===== src/rtl/hs_rr_arbiter.sv =====
// Round-robin arbiter sharing one valid/ready receive port among N bursting requesters.
// The port is locked to one owner per burst; released on valid drop or after MAX_BURST beats.
//
// state   | meaning
// IDLE    | no owner; pick the first valid requester at or after ptr
// GRANT   | owner routed to the downstream port; beats counted
// RELEASE | one dead cycle with the port undriven before the next grant
module hs_rr_arbiter #(
  parameter int N         = 4,
  parameter int DW        = 16,
  parameter int MAX_BURST = 16
) (
  input  logic            clk,
  input  logic            rst_n,
  input  logic [N-1:0]    req_valid,
  input  logic [N*DW-1:0] req_data,
  output logic [N-1:0]    req_ready,
  output logic            m_valid,
  output logic [DW-1:0]   m_data,
  input  logic            m_ready,
  output logic [N-1:0]    grant,
  output logic            busy
);

  localparam int PW = (N > 1) ? $clog2(N) : 1;
  localparam logic [7:0] CNT_LAST = 8'(MAX_BURST - 1);

  typedef enum logic [1:0] {
    IDLE    = 2'd0,
    GRANT   = 2'd1,
    RELEASE = 2'd2
  } state_t;

  state_t          state_q, state_d;
  logic [N-1:0]    grant_q, grant_d;
  logic [PW-1:0]   ptr_q, ptr_d;
  logic [7:0]      cnt_q, cnt_d;

  logic [PW-1:0]   owner;
  logic [N-1:0]    pick;
  logic            beat;

  always_comb begin
    owner = '0;
    for (int i = 0; i < N; i++) begin
      if (grant_q[i]) owner = PW'(i);
    end
  end

  // Search upward from ptr, wrapping modulo N; first valid bit wins.
  always_comb begin
    logic [PW-1:0] idx;
    logic          found;
    pick  = '0;
    idx   = '0;
    found = 1'b0;
    for (int k = 0; k < N; k++) begin
      idx = PW'((int'(ptr_q) + k) % N);
      if (!found && req_valid[idx]) begin
        pick[idx] = 1'b1;
        found     = 1'b1;
      end
    end
  end

  // Datapath is steered by the registered grant, so a zero grant yields zero outputs.
  always_comb begin
    m_data = '0;
    for (int i = 0; i < N; i++) begin
      m_data = m_data | (req_data[i*DW +: DW] & {DW{grant_q[i]}});
    end
  end

  assign m_valid   = |(req_valid & grant_q);
  assign req_ready = grant_q & {N{m_ready}};
  assign beat      = m_valid & m_ready;
  assign grant     = grant_q;
  assign busy      = (state_q == GRANT);

  always_comb begin
    state_d = state_q;
    grant_d = grant_q;
    ptr_d   = ptr_q;
    cnt_d   = cnt_q;
    case (state_q)
      IDLE: begin
        if (|req_valid) begin
          grant_d = pick;
          cnt_d   = '0;
          state_d = GRANT;
        end
      end
      GRANT: begin
        if (!m_valid || (beat && (cnt_q == CNT_LAST))) begin
          state_d = RELEASE;
          grant_d = '0;
          ptr_d   = PW'((int'(owner) + 1) % N);
        end
        if (beat) cnt_d = cnt_q + 8'd1;
      end
      RELEASE: begin
        state_d = IDLE;
      end
      default: begin
        state_d = IDLE;
        grant_d = '0;
      end
    endcase
  end

  always_ff @(posedge clk or negedge rst_n) begin
    if (!rst_n) begin
      state_q <= IDLE;
      grant_q <= '0;
      ptr_q   <= '0;
      cnt_q   <= '0;
    end else begin
      state_q <= state_d;
      grant_q <= grant_d;
      ptr_q   <= ptr_d;
      cnt_q   <= cnt_d;
    end
  end

endmodule


===== config.mk =====
export PLATFORM = asap7
export DESIGN_NAME = hs_rr_arbiter
export DESIGN_NICKNAME = d
export VERILOG_FILES = /design/src/rtl/hs_rr_arbiter.sv
export SDC_FILE = /design/constraint.sdc
export NUM_CORES = 1
export LEC_CHECK = 0
export ABC_AREA = 1
export BUFFER_PORTS_ARGS = -buffer_cell BUFx4_ASAP7_75t_R
export CAP_MARGIN = 20
export CORE_ASPECT_RATIO = 0.8
export CORE_UTILIZATION = 48
export CORNER = TC
export CTS_CLUSTER_DIAMETER = 8
export DETAILED_ROUTE_END_ITERATION = 12
export GPL_TIMING_DRIVEN = 0
export PLACE_DENSITY_LB_ADDON = 0.25
export SLEW_MARGIN = 15
export SYNTH_ARGS = -nofsm -noshare
export SYNTH_HDL_FRONTEND = slang
export SYNTH_SLANG_ARGS = --single-unit
export TNS_END_PERCENT = 10

===== constraint.sdc =====
# times in ps, capacitances in fF
create_clock -name clk -period 290 [get_ports clk]
set_input_delay 58 -clock clk [delete_from_list [all_inputs] [get_ports clk]]
set_output_delay 58 -clock clk [all_outputs]
set_load 2 [all_outputs]

==> flow_metrics.py, run 1 <==
metrics = {
    "worst_setup_path": {
        "required_ps": 232,
        "end_kind": "primary output",
        "cp.arrival_ps": 243,
        "cp_top_family": "buffers and inverters",
        "critPathMaxFanout": 6,
        "criticalPathCategory": "reg2out",
        "cp_cell_sequence": "INVx1, BUFx3, BUFx6f, AO22x1, AO221x1, BUFx4f",
        "max_stage_delay_ps": 63,
        "path_buf_inv": 4,
        "worst_setup_path_start_kind": "flop",
        "crit_slowest_cell": "DFFASRHQNx1",
    },
    "synth": {
        "synthFlopType": "DFFASRHQNx1",
        "synth_top_cell_by_area": "DFFASRHQNx1",
        "synth-seq-cells": 16,
        "synthArstFlopShare_pct": 100,
        "netlist_area_um2": 25.7,
        "yosys-top-cells-area": "DFFASRHQNx1 (24%), OAI21x1 (11%), AO221x1 (9.1%)",
        "ys_types": 30,
        "avgSynthCellArea_um2": 0.125,
        "synth_top_area_share_pct": 23.6,
        "yosysSeqAreaShare_pct": 23.6,
        "synth_common_cells": "NOR2x1 (26), OAI21x1 (24), NAND2x1 (21)",
        "yosys_warnings": 1,
        "synth.most_common_cell": "NOR2x1",
        "syn_inst": 205,
    },
    "power": {
        "power.switching_mw": 0.320,
        "p_leak_nw": 34.1,
        "vdd_drop_max_mv": 7.72,
        "power_density_nw_per_um2": 16300,
        "power_frac_clock_pct": 4.7,
        "combinationalPowerShare_pct": 81.2,
        "p_int_mw": 0.318,
        "switching_share_pct": 50.1,
        "seqPwrFrac_pct": 14.1,
        "power.total_mw": 0.638,
    },
    "routing": {
        "final_antenna_net_count": 0,
        "routed-wl-m4_um": 107,
        "vias": 2532,
        "wl_m2_um": 276,
        "route.detailed.drc": 0,
        "drt_pass1_iterations": 4,
        "wirelength_um": 712,
        "route.m3.wl_um": 296,
        "drtIter0Drc": 89,
        "drt-wirelength-per-cell_um": 1.91,
        "vias_per_cell": 6.81,
    },
    "cts": {
        "cts_root_buf": "BUFx2",
        "cts_buffers": 3,
        "tritoncts": "built",
        "clock-sinks": 16,
        "h-tree-depth": 1,
        "path_clk_slew_ps": 27,
        "insertion_delay_ps": 43,
        "hold_buffers": 0,
        "cts.path.max_buffers": 2,
    },
    "global_route": {
        "grt_pass1_wl_mm": 1.13,
        "grt-ovfl-total": 0,
        "grt_use_total_pct": 10.3,
        "grt_max_degree": 17,
        "grt_pass1_vias": 2375,
    },
    "place": {
        "place_ws_ps": -7.20,
        "gp_congestion": 0.532,
        "portBuffers": 96,
        "dp_hpwl_um": 591,
    },
    "timing": {
        "fmax_mhz": 3320,
        "drv_slew": 0,
        "fin_skew_ps": 3.50,
        "setup_ws_ps": -11.3,
        "tns_ps": -110,
        "hold_viol_final": 0,
        "setup_viol": 19,
        "whs_ps": 12.0,
        "tightest_slew_ps": 103,
        "relSlewSlack_pct": 67.7,
        "rsz0062_at_grt": "true",
        "fin_crit_sh_pct": 104,
        "period_needed_ps": 301,
    },
    "cells_and_area": {
        "drive_gt1_share_pct": 44.8,
        "synthToLayoutAreaGrowth_pct": 52.7,
        "nets": 399,
        "diodes": 0,
    },
    "die": {
        "fp-row-count": 23,
        "dieArea_um2": 86.9,
        "die_h_um": 8.54,
        "start_util_pct": 51.0,
        "core_area_um2": 50.3,
        "top_level_ports": 97,
        "die_width_um": 10.2,
    },
    "flow_run": {
        "cap_violations": 0,
    },
    "status": {
        "violations": "setup timing",
        "status": "finished with violations",
    },
    "min_path": {
        "min_path_type": "in2async",
    },
}
timing repair:
item                                    4_1_cts  5_1_grt
setup buffers                                 7        0
pin swaps                                    10        2
resized for setup                            28        8
endpoints found under the setup margin       24       26
cells by family after synthesis:
| kind of cell | count (synthesis) | synth area share (%) |
|---|---|---|
| flip-flops | 16 | 23.6 |
| AND/OR/NAND/NOR | 73 | 28.8 |
| buffers and inverters | 32 | 7.44 |
| XOR/XNOR | 2 | 1.25 |
| AO/OA/AOI/OAI | 81 | 38.7 |
| other | 1 | 0.170 |
final timing paths:
path | from | end | slack (ps) | depth (start not counted)
hold / removal | rst_n | cnt_q[2] | 12 | 1
hold reg to reg | cnt_q[7] | cnt_q[7] | 59 | 1
max in group asynchronous | rst_n | cnt_q[5] | 259 | 1
setup / recovery | grant[1] | m_data[10] | -11 | 6
setup reg to reg | grant[0] | cnt_q[1] | -0.8 | 8
min in group clk | cnt_q[7] | cnt_q[7] | 59 | 1
power by group through the flow:
| stage | Combinational (mW) | Sequential, mW | Clock (mW) |
|---|---|---|---|
| floorplan | 0.365 | 0.0908 | 0 |
| global placement | 0.480 | 0.0924 | 0 |
| detailed placement | 0.484 | 0.0927 | 0 |
| CTS | 0.515 | 0.0900 | 0.0306 |
| global route | 0.539 | 0.0911 | 0.0326 |
| finish | 0.518 | 0.0899 | 0.0297 |
area by class of cell:
class	count	area [um2]
tap	46	1.34
buffer	9	1.05
inverter	23	1.15
clock buffer	3	0.219
tie	16	0.700
timing repair buffer	103	10.9
fill	254	11.1
sequential	16	6.07
multi-input combinational	156	17.7
sequential cells by signal (all words and copies together) (netlist names):
signal	cells
cnt_q	8
grant	4
ptr_q	2
state_q	2
layer usage:
metal / part of all wire [%] / global-route usage (%) / up-vias
M6: 0 / 0 / 0
M5: 4.5 / 2.32 / 0
M7: 0 / 0 / -
M4: 15 / 2.77 / 46
M1: - / - / 961
M2: 39 / 25.7 / 1324
M3: 42 / 19.3 / 201
cell usage in the layout (no fill, tap or decap):
cell type	synthesis	routed
NAND3x1	2	2
DFFASRHQNx1	16	16
AND2x2	3	3
INVx4	2	2
OA21x2	8	8
NAND2x1	21	21
XOR2x2	1	1
XNOR2x2	1	1
OAI21x1	24	24
AO221x1	16	16
INVx1	18	17
AO21x2	1	1
BUFx4	0	79
INVx2	3	4
BUFx3	0	6
OR2x2	1	1
TIEHIx1	1	16
NOR2x1	26	26
BUFx12f	0	1
AO22x2	2	5
OR3x1	3	3
AND5x1	1	1
AOI211x1	1	1
AOI21x1	6	6
BUFx2	7	5
NOR2x2	4	4
BUFx6f	1	7
AO22x1	16	13
BUFx4f	1	17
NOR3x1	8	8
AO21x1	7	7
AND3x1	3	2
AND3x2	0	1
OR4x1	1	1
stage by stage:
| step | area [um2] | utilization [%] | std cells |
|---|---|---|---|
| 2_1_floorplan | 26.3 | - | 220 |
| 3_3_place_gp | 37.5 | 74.5 | 362 |
| 3_5_place_dp | 37.5 | 74.5 | 362 |
| 4_1_cts | 39.0 | 77.5 | 372 |
| 5_1_grt | 39.2 | 77.9 | 372 |
| 6_report | 39.2 | 77.9 | 372 |
(Power assumes the default switching activity.)
==> run 2, diff against run 1 <==
--- a/config.mk
+++ b/config.mk
@@ -5,11 +5,10 @@
 export SDC_FILE = /design/constraint.sdc
 export NUM_CORES = 1
 export LEC_CHECK = 0
-export ABC_AREA = 1
 export BUFFER_PORTS_ARGS = -buffer_cell BUFx4_ASAP7_75t_R
 export CAP_MARGIN = 20
 export CORE_ASPECT_RATIO = 0.8
-export CORE_UTILIZATION = 48
+export CORE_UTILIZATION = 41
 export CORNER = TC
 export CTS_CLUSTER_DIAMETER = 8
 export DETAILED_ROUTE_END_ITERATION = 12
==> constraint.sdc (replaced) <==
# times in ps, capacitances in fF
create_clock -name clk -period 265 [get_ports clk]
set_input_delay 53 -clock clk [delete_from_list [all_inputs] [get_ports clk]]
set_output_delay 53 -clock clk [all_outputs]
set_load 2 [all_outputs]
==> run 2 against run 1 <==
The flow still finishes with violations (setup timing). Combinational power about the same. Routed wire length decreased by 9.7%. Synthesized area fell by 21%. Worst setup slack lost 23 ps. Critical path type unchanged. Largest cell class unchanged.
==> flow_metrics.py, run 2 <==
metrics = {
    "cells_and_area": {
        "final_cell_mix": "BUFx4 (75), BUFx4f (18), AO221x1 (17)",
        "nFillCells": 245,
        "drive_gt1_share_pct": 58.8,
        "final_core_util_pct": 72.2,
        "nets": 346,
        "largest_reg_flops": 8,
        "diodes": 0,
        "regMostFlops": "cnt_q",
        "synthToLayoutAreaGrowth_pct": 72.4,
        "fin_area_um2": 35.1,
        "final_common_cell": "BUFx4",
    },
    "worst_setup_path": {
        "r2r-end": "cnt_q[1]",
        "cp.arrival_ps": 246,
        "required_ps": 212,
        "criticalPathCategory": "reg2out",
        "startpoint": "grant[1]",
        "end_kind": "primary output",
        "worst_setup_path_start_kind": "flop",
        "regToRegSetupSlack_ps": 3,
        "critPathMaxFanout": 5,
        "r2r_cells": 5,
        "r2r_start": "state_q[0]",
        "critPathCapture": "m_data[3]",
    },
    "global_route": {
        "grt_util_m3_pct": 17.1,
        "grt_max_degree": 17,
        "use_m4_pct": 3.90,
        "grt_pass1_wl_um": 987,
        "grt-ovfl-total": 0,
        "grtUsagem2_pct": 21.9,
        "grt_pass1_vias": 1971,
        "grt_use_total_pct": 9.35,
        "top_usage_layer": "M2",
    },
    "synth": {
        "yosys-top-cells-area": "DFFASRHQNx1 (30%), AO221x1 (12%), AO22x1 (10%)",
        "synth_top_area_share_pct": 29.8,
        "netlist_area_um2": 20.4,
        "yosysSeqAreaShare_pct": 29.8,
        "synth-seq-cells": 16,
        "synthFlopType": "DFFASRHQNx1",
        "synth.most_common_cell": "AO221x1",
        "synth_common_cells": "AO221x1 (17), AO22x1 (16), DFFASRHQNx1 (16)",
        "yosys_warnings": 1,
        "ys_types": 33,
        "synth_top_cell_by_area": "DFFASRHQNx1",
        "synthArstFlopShare_pct": 100,
        "avgSynthCellArea_um2": 0.136,
        "syn_inst": 150,
    },
    "place": {
        "dp_hpwl_um": 500,
        "place_area_um2": 32.1,
        "place_ws_ps": -22.2,
        "gp_congestion": 0.546,
        "portBuffers": 96,
    },
    "power": {
        "p_int_mw": 0.396,
        "power_density_nw_per_um2": 18800,
        "power_frac_clock_pct": 7.3,
        "vdd_drop_max_mv": 7.81,
        "switching_share_pct": 40.0,
        "combinationalPowerShare_pct": 78.5,
        "power.switching_mw": 0.264,
        "seqPwrFrac_pct": 14.2,
        "p_leak_nw": 34.4,
    },
    "die": {
        "top_level_ports": 97,
        "fp-row-count": 23,
        "die_width_um": 9.88,
        "dieArea_um2": 82.0,
        "start_util_pct": 41.9,
        "die_h_um": 8.30,
        "core_area_um2": 48.6,
    },
    "routing": {
        "route.detailed.drc": 0,
        "vias": 2176,
        "wirelength_um": 643,
        "final_antenna_net_count": 0,
        "drt-wirelength-per-cell_um": 2.01,
        "drt_pass1_iterations": 4,
        "drtIter0Drc": 61,
        "vias_per_cell": 6.80,
    },
    "cts": {
        "cts_buffers": 3,
        "h-tree-depth": 1,
        "hold_buffers": 0,
        "insertion_delay_ps": 45,
        "clock-sinks": 16,
        "cts_root_buf": "BUFx2",
        "path_clk_slew_ps": 29,
        "tritoncts": "built",
        "cts.path.max_buffers": 2,
    },
    "timing": {
        "fin_skew_ps": 3.11,
        "fin_crit_sh_pct": 113,
        "drv_slew": 0,
        "setup_viol": 19,
        "rsz0062_at_grt": "true",
        "hold_viol_final": 0,
        "tightest_slew_ps": 56.0,
        "setup_ws_ps": -34.3,
        "period_needed_ps": 299,
        "relSlewSlack_pct": 82.5,
        "tns_ps": -518,
        "fmax_mhz": 3340,
    },
    "status": {
        "status": "finished with violations",
        "violations": "setup timing",
    },
    "min_path": {
        "min_path_type": "in2async",
    },
    "flow_run": {
        "cap_violations": 0,
    },
}
## run 2: metal layers
| metal | wire length, um | vias up |
|---|---|---|
| M7 | 0 | - |
| M6 | 0 | 0 |
| M5 | 44 | 0 |
| M4 | 93 | 57 |
| M3 | 268 | 175 |
| M2 | 236 | 1122 |
| M1 | - | 822 |
## run 2: cells by family after synthesis
family | share of synthesized area [%]
compound gates | 45.0
other cells | 0.215
buf+inv | 6.45
flops | 29.8
simple gates | 18.6
## run 2: what timing repair did
action,4_1_cts,5_1_grt
resized for setup,40,19
setup buffers,5,3
setup endpoints to repair,26,28
pin swaps,3,8
gates cloned,0,1
## run 2: how the worst min path moves through the flow
stage	startpoint	end	slack [ps]	depth (start not counted)
after CTS	rst_n	cnt_q[2]	6	1
after global placement	grant[2]	grant[2]	57	1
after floorplan	rst_n	cnt_q[0]	32	0
after global routing	rst_n	cnt_q[2]	4	1
final	rst_n	cnt_q[2]	6	1
after detailed placement	grant[2]	grant[2]	57	1
## run 2: power groups by stage
stage / registers [mW] / logic (mW) / clock network [mW]
6_report: 0.0938 / 0.518 / 0.0479
5_1_grt: 0.0953 / 0.537 / 0.0510
4_1_cts: 0.0943 / 0.494 / 0.0487
3_5_place_dp: 0.0971 / 0.428 / 0
3_3_place_gp: 0.0965 / 0.427 / 0
2_1_floorplan: 0.0948 / 0.268 / 0
## run 2: layout make-up
class / instances / area, um2 / area share (%)
multi-input combinational: 109 / 13.3 / 37.8
timing repair buffer: 105 / 11.3 / 32.3
sequential: 16 / 6.07 / 17.3
tap: 46 / 1.34 / 3.82
buffer: 7 / 1.20 / 3.41
inverter: 17 / 0.816 / 2.33
tie: 16 / 0.700 / 1.99
clock buffer: 4 / 0.394 / 1.12
## run 2: worst max-delay path, cell delays in order (launching register included)
cell	delay [ps]
DFFASRHQNx1	65
INVx1	16
BUFx6f	23
BUFx12f	18
AO22x2	24
AO221x1	33
BUFx4f	21
## run 2: stage by stage
step,std cells,hold slack (ps),power [mW]
5_1_grt,320,4.34,0.683
3_3_place_gp,307,56.8,0.523
3_5_place_dp,307,56.7,0.525
4_1_cts,316,6.06,0.637
2_1_floorplan,165,31.8,0.363
6_report,320,6.14,0.660
==> run 3, diff against run 2 <==
--- a/config.mk
+++ b/config.mk
@@ -14,8 +14,8 @@
 export DETAILED_ROUTE_END_ITERATION = 12
 export GPL_TIMING_DRIVEN = 0
 export PLACE_DENSITY_LB_ADDON = 0.25
+export REMOVE_ABC_BUFFERS = 1
 export SLEW_MARGIN = 15
 export SYNTH_ARGS = -nofsm -noshare
 export SYNTH_HDL_FRONTEND = slang
 export SYNTH_SLANG_ARGS = --single-unit
-export TNS_END_PERCENT = 10
==> run 3 against run 2 <==
The flow still finishes with violations (setup timing). Maximum frequency up 3.9%. Die area unchanged. Power down 1.7%. Register-to-register slack worse by 3 ps. Worst setup slack better by 11 ps. Clock power down 2%. Via count up 5.1%. Final cell count up 2.5%. First-iteration DRC count up 1.6%. Routed wire length up 6.2%. Final area down 0.83%.
==> flow_metrics.py, run 3 (same netlist as run 2, synthesis figures left out) <==
metrics = {
    "status": {
        "status": "finished with violations",
        "violations": "setup timing",
    },
    "die": {
        "start_util_pct": 41.9,
        "fp-row-count": 23,
        "die_h_um": 8.30,
        "top_level_ports": 97,
        "dieArea_um2": 82.0,
        "core_area_um2": 48.6,
        "die_width_um": 9.88,
    },
    "worst_setup_path": {
        "critPathMaxFanout": 10,
        "r2r-end": "cnt_q[2]",
        "end_kind": "primary output",
        "r2r_cells": 6,
        "required_ps": 212,
        "worst_setup_path_start_kind": "flop",
        "regToRegSetupSlack_ps": -0.04,
        "cp.arrival_ps": 235,
        "criticalPathCategory": "reg2out",
        "r2r_start": "grant[1]",
    },
    "routing": {
        "routed-wl-m4_um": 95,
        "vias_per_cell": 6.97,
        "wirelength_um": 683,
        "vias": 2286,
        "drtIter0Drc": 62,
        "drt-wirelength-per-cell_um": 2.08,
        "final_antenna_net_count": 0,
        "route.m3.wl_um": 301,
        "highest_layer": "M5",
        "wl_m2_um": 226,
        "drt_pass1_iterations": 4,
        "route.detailed.drc": 0,
    },
    "cts": {
        "hold_buffers": 0,
        "h-tree-depth": 1,
        "clock-sinks": 16,
        "tritoncts": "built",
        "cts_buffers": 3,
        "cts.path.max_buffers": 2,
        "path_clk_slew_ps": 29,
        "insertion_delay_ps": 45,
        "cts_root_buf": "BUFx2",
    },
    "flow_run": {
        "cap_violations": 0,
    },
    "timing": {
        "fin_skew_ps": 4.13,
        "setup_viol": 19,
        "hold_viol_final": 0,
        "fin_crit_sh_pct": 109,
        "tightest_slew_ps": 60.9,
        "setup_ws_ps": -23.1,
        "period_needed_ps": 288,
        "fmax_mhz": 3470,
        "relSlewSlack_pct": 81.0,
        "rsz0062_at_grt": "true",
        "drv_slew": 0,
    },
    "place": {
        "portBuffers": 96,
        "place_area_um2": 31.6,
        "place_ws_ps": -36.5,
        "dp_hpwl_um": 494,
        "gp_congestion": 0.545,
    },
    "global_route": {
        "grt_use_total_pct": 9.81,
        "grt-ovfl-total": 0,
        "grt_pass1_vias": 2048,
        "grt_max_degree": 20,
        "grt_pass1_wl_mm": 1.01,
    },
    "cells_and_area": {
        "seq_area_um2": 6.07,
        "multi_input_area_um2": 13.0,
        "final_core_util_pct": 71.6,
        "final_common_cell": "BUFx4",
        "diodes": 0,
        "synthToLayoutAreaGrowth_pct": 71.0,
        "largest_reg_flops": 8,
        "final_cell_mix": "BUFx4 (77), AO221x1 (17), BUFx4f (17)",
        "nFillCells": 261,
        "drive_gt1_share_pct": 58.5,
        "nets": 354,
        "fin_area_um2": 34.8,
        "regMostFlops": "cnt_q",
    },
    "power": {
        "vdd_drop_max_mv": 6.97,
        "p_leak_nw": 32.9,
        "power_density_nw_per_um2": 18600,
        "power.total_mw": 0.648,
    },
    "min_path": {
        "min_path_type": "in2async",
    },
}
==> run 3: cell count changes in the layout (fill, tap and decap cells not counted), moves of 2 or more <==
cell / delta
BUFx12f: -3
AO22x2: -5
AND2x4: -3
BUFx4: +2
AO22x1: +5
BUFx6f: -3
INVx3: +4
AND2x2: +3
BUFx3: +8
==> run 3: per-layer routing <==
layer,GRT usage [%],up-vias
M4,3.45,62
M2,21.8,1159
M3,18.8,227
M1,-,838
M7,0,-
M5,4.08,0
M6,0,0
==> run 3: power by group <==
| group | internal [mW] | switching, mW |
|---|---|---|
| Combinational | 0.279 | 0.226 |
| Sequential | 0.0760 | 0.0206 |
| Clock | 0.0243 | 0.0228 |
==> run 3: how the worst max path moves through the flow <==
stage / from / end
6_report: grant[3] / m_data[1]
5_1_grt: grant[1] / m_data[10]
4_1_cts: grant[3] / m_valid
3_5_place_dp: grant[2] / cnt_q[5]
3_3_place_gp: grant[2] / cnt_q[2]
2_1_floorplan: grant[2] / cnt_q[5]
==> run 3: critical path: stages, from the launching register on <==
cell and delay [ps]:
DFFASRHQNx1 77, INVx3 22, AO22x1 31, AO221x1 31, BUFx4 28
==> run 3: layout make-up <==
type | count | area share (%)
repair buffers | 115 | 34.7
flip-flops and latches | 16 | 17.4
multi-input cells | 109 | 37.4
inverters | 17 | 2.51
repair inverters | 5 | 0.964
well taps | 46 | 3.85
tie cells | 16 | 2.01
clock buffers | 4 | 1.13
==> run 3: timing repair <==
item / CTS / global route
pin swaps: 18 / 8
setup buffers: 15 / 5
resized for setup: 32 / 7
endpoints found under the setup margin: 37 / 25
gates cloned: 3 / 2
endpoints found under the hold margin: 0 / 0
==> run 3: stage by stage <==
step | setup TNS [ps] | instances | hold slack [ps]
2_1_floorplan | -62.6 | 158 | 31.8
3_5_place_dp | -339 | 300 | 57.1
6_report | -315 | 328 | 6.59
3_3_place_gp | -307 | 300 | 56.3
4_1_cts | -311 | 322 | 6.62
5_1_grt | -469 | 328 | 5.35
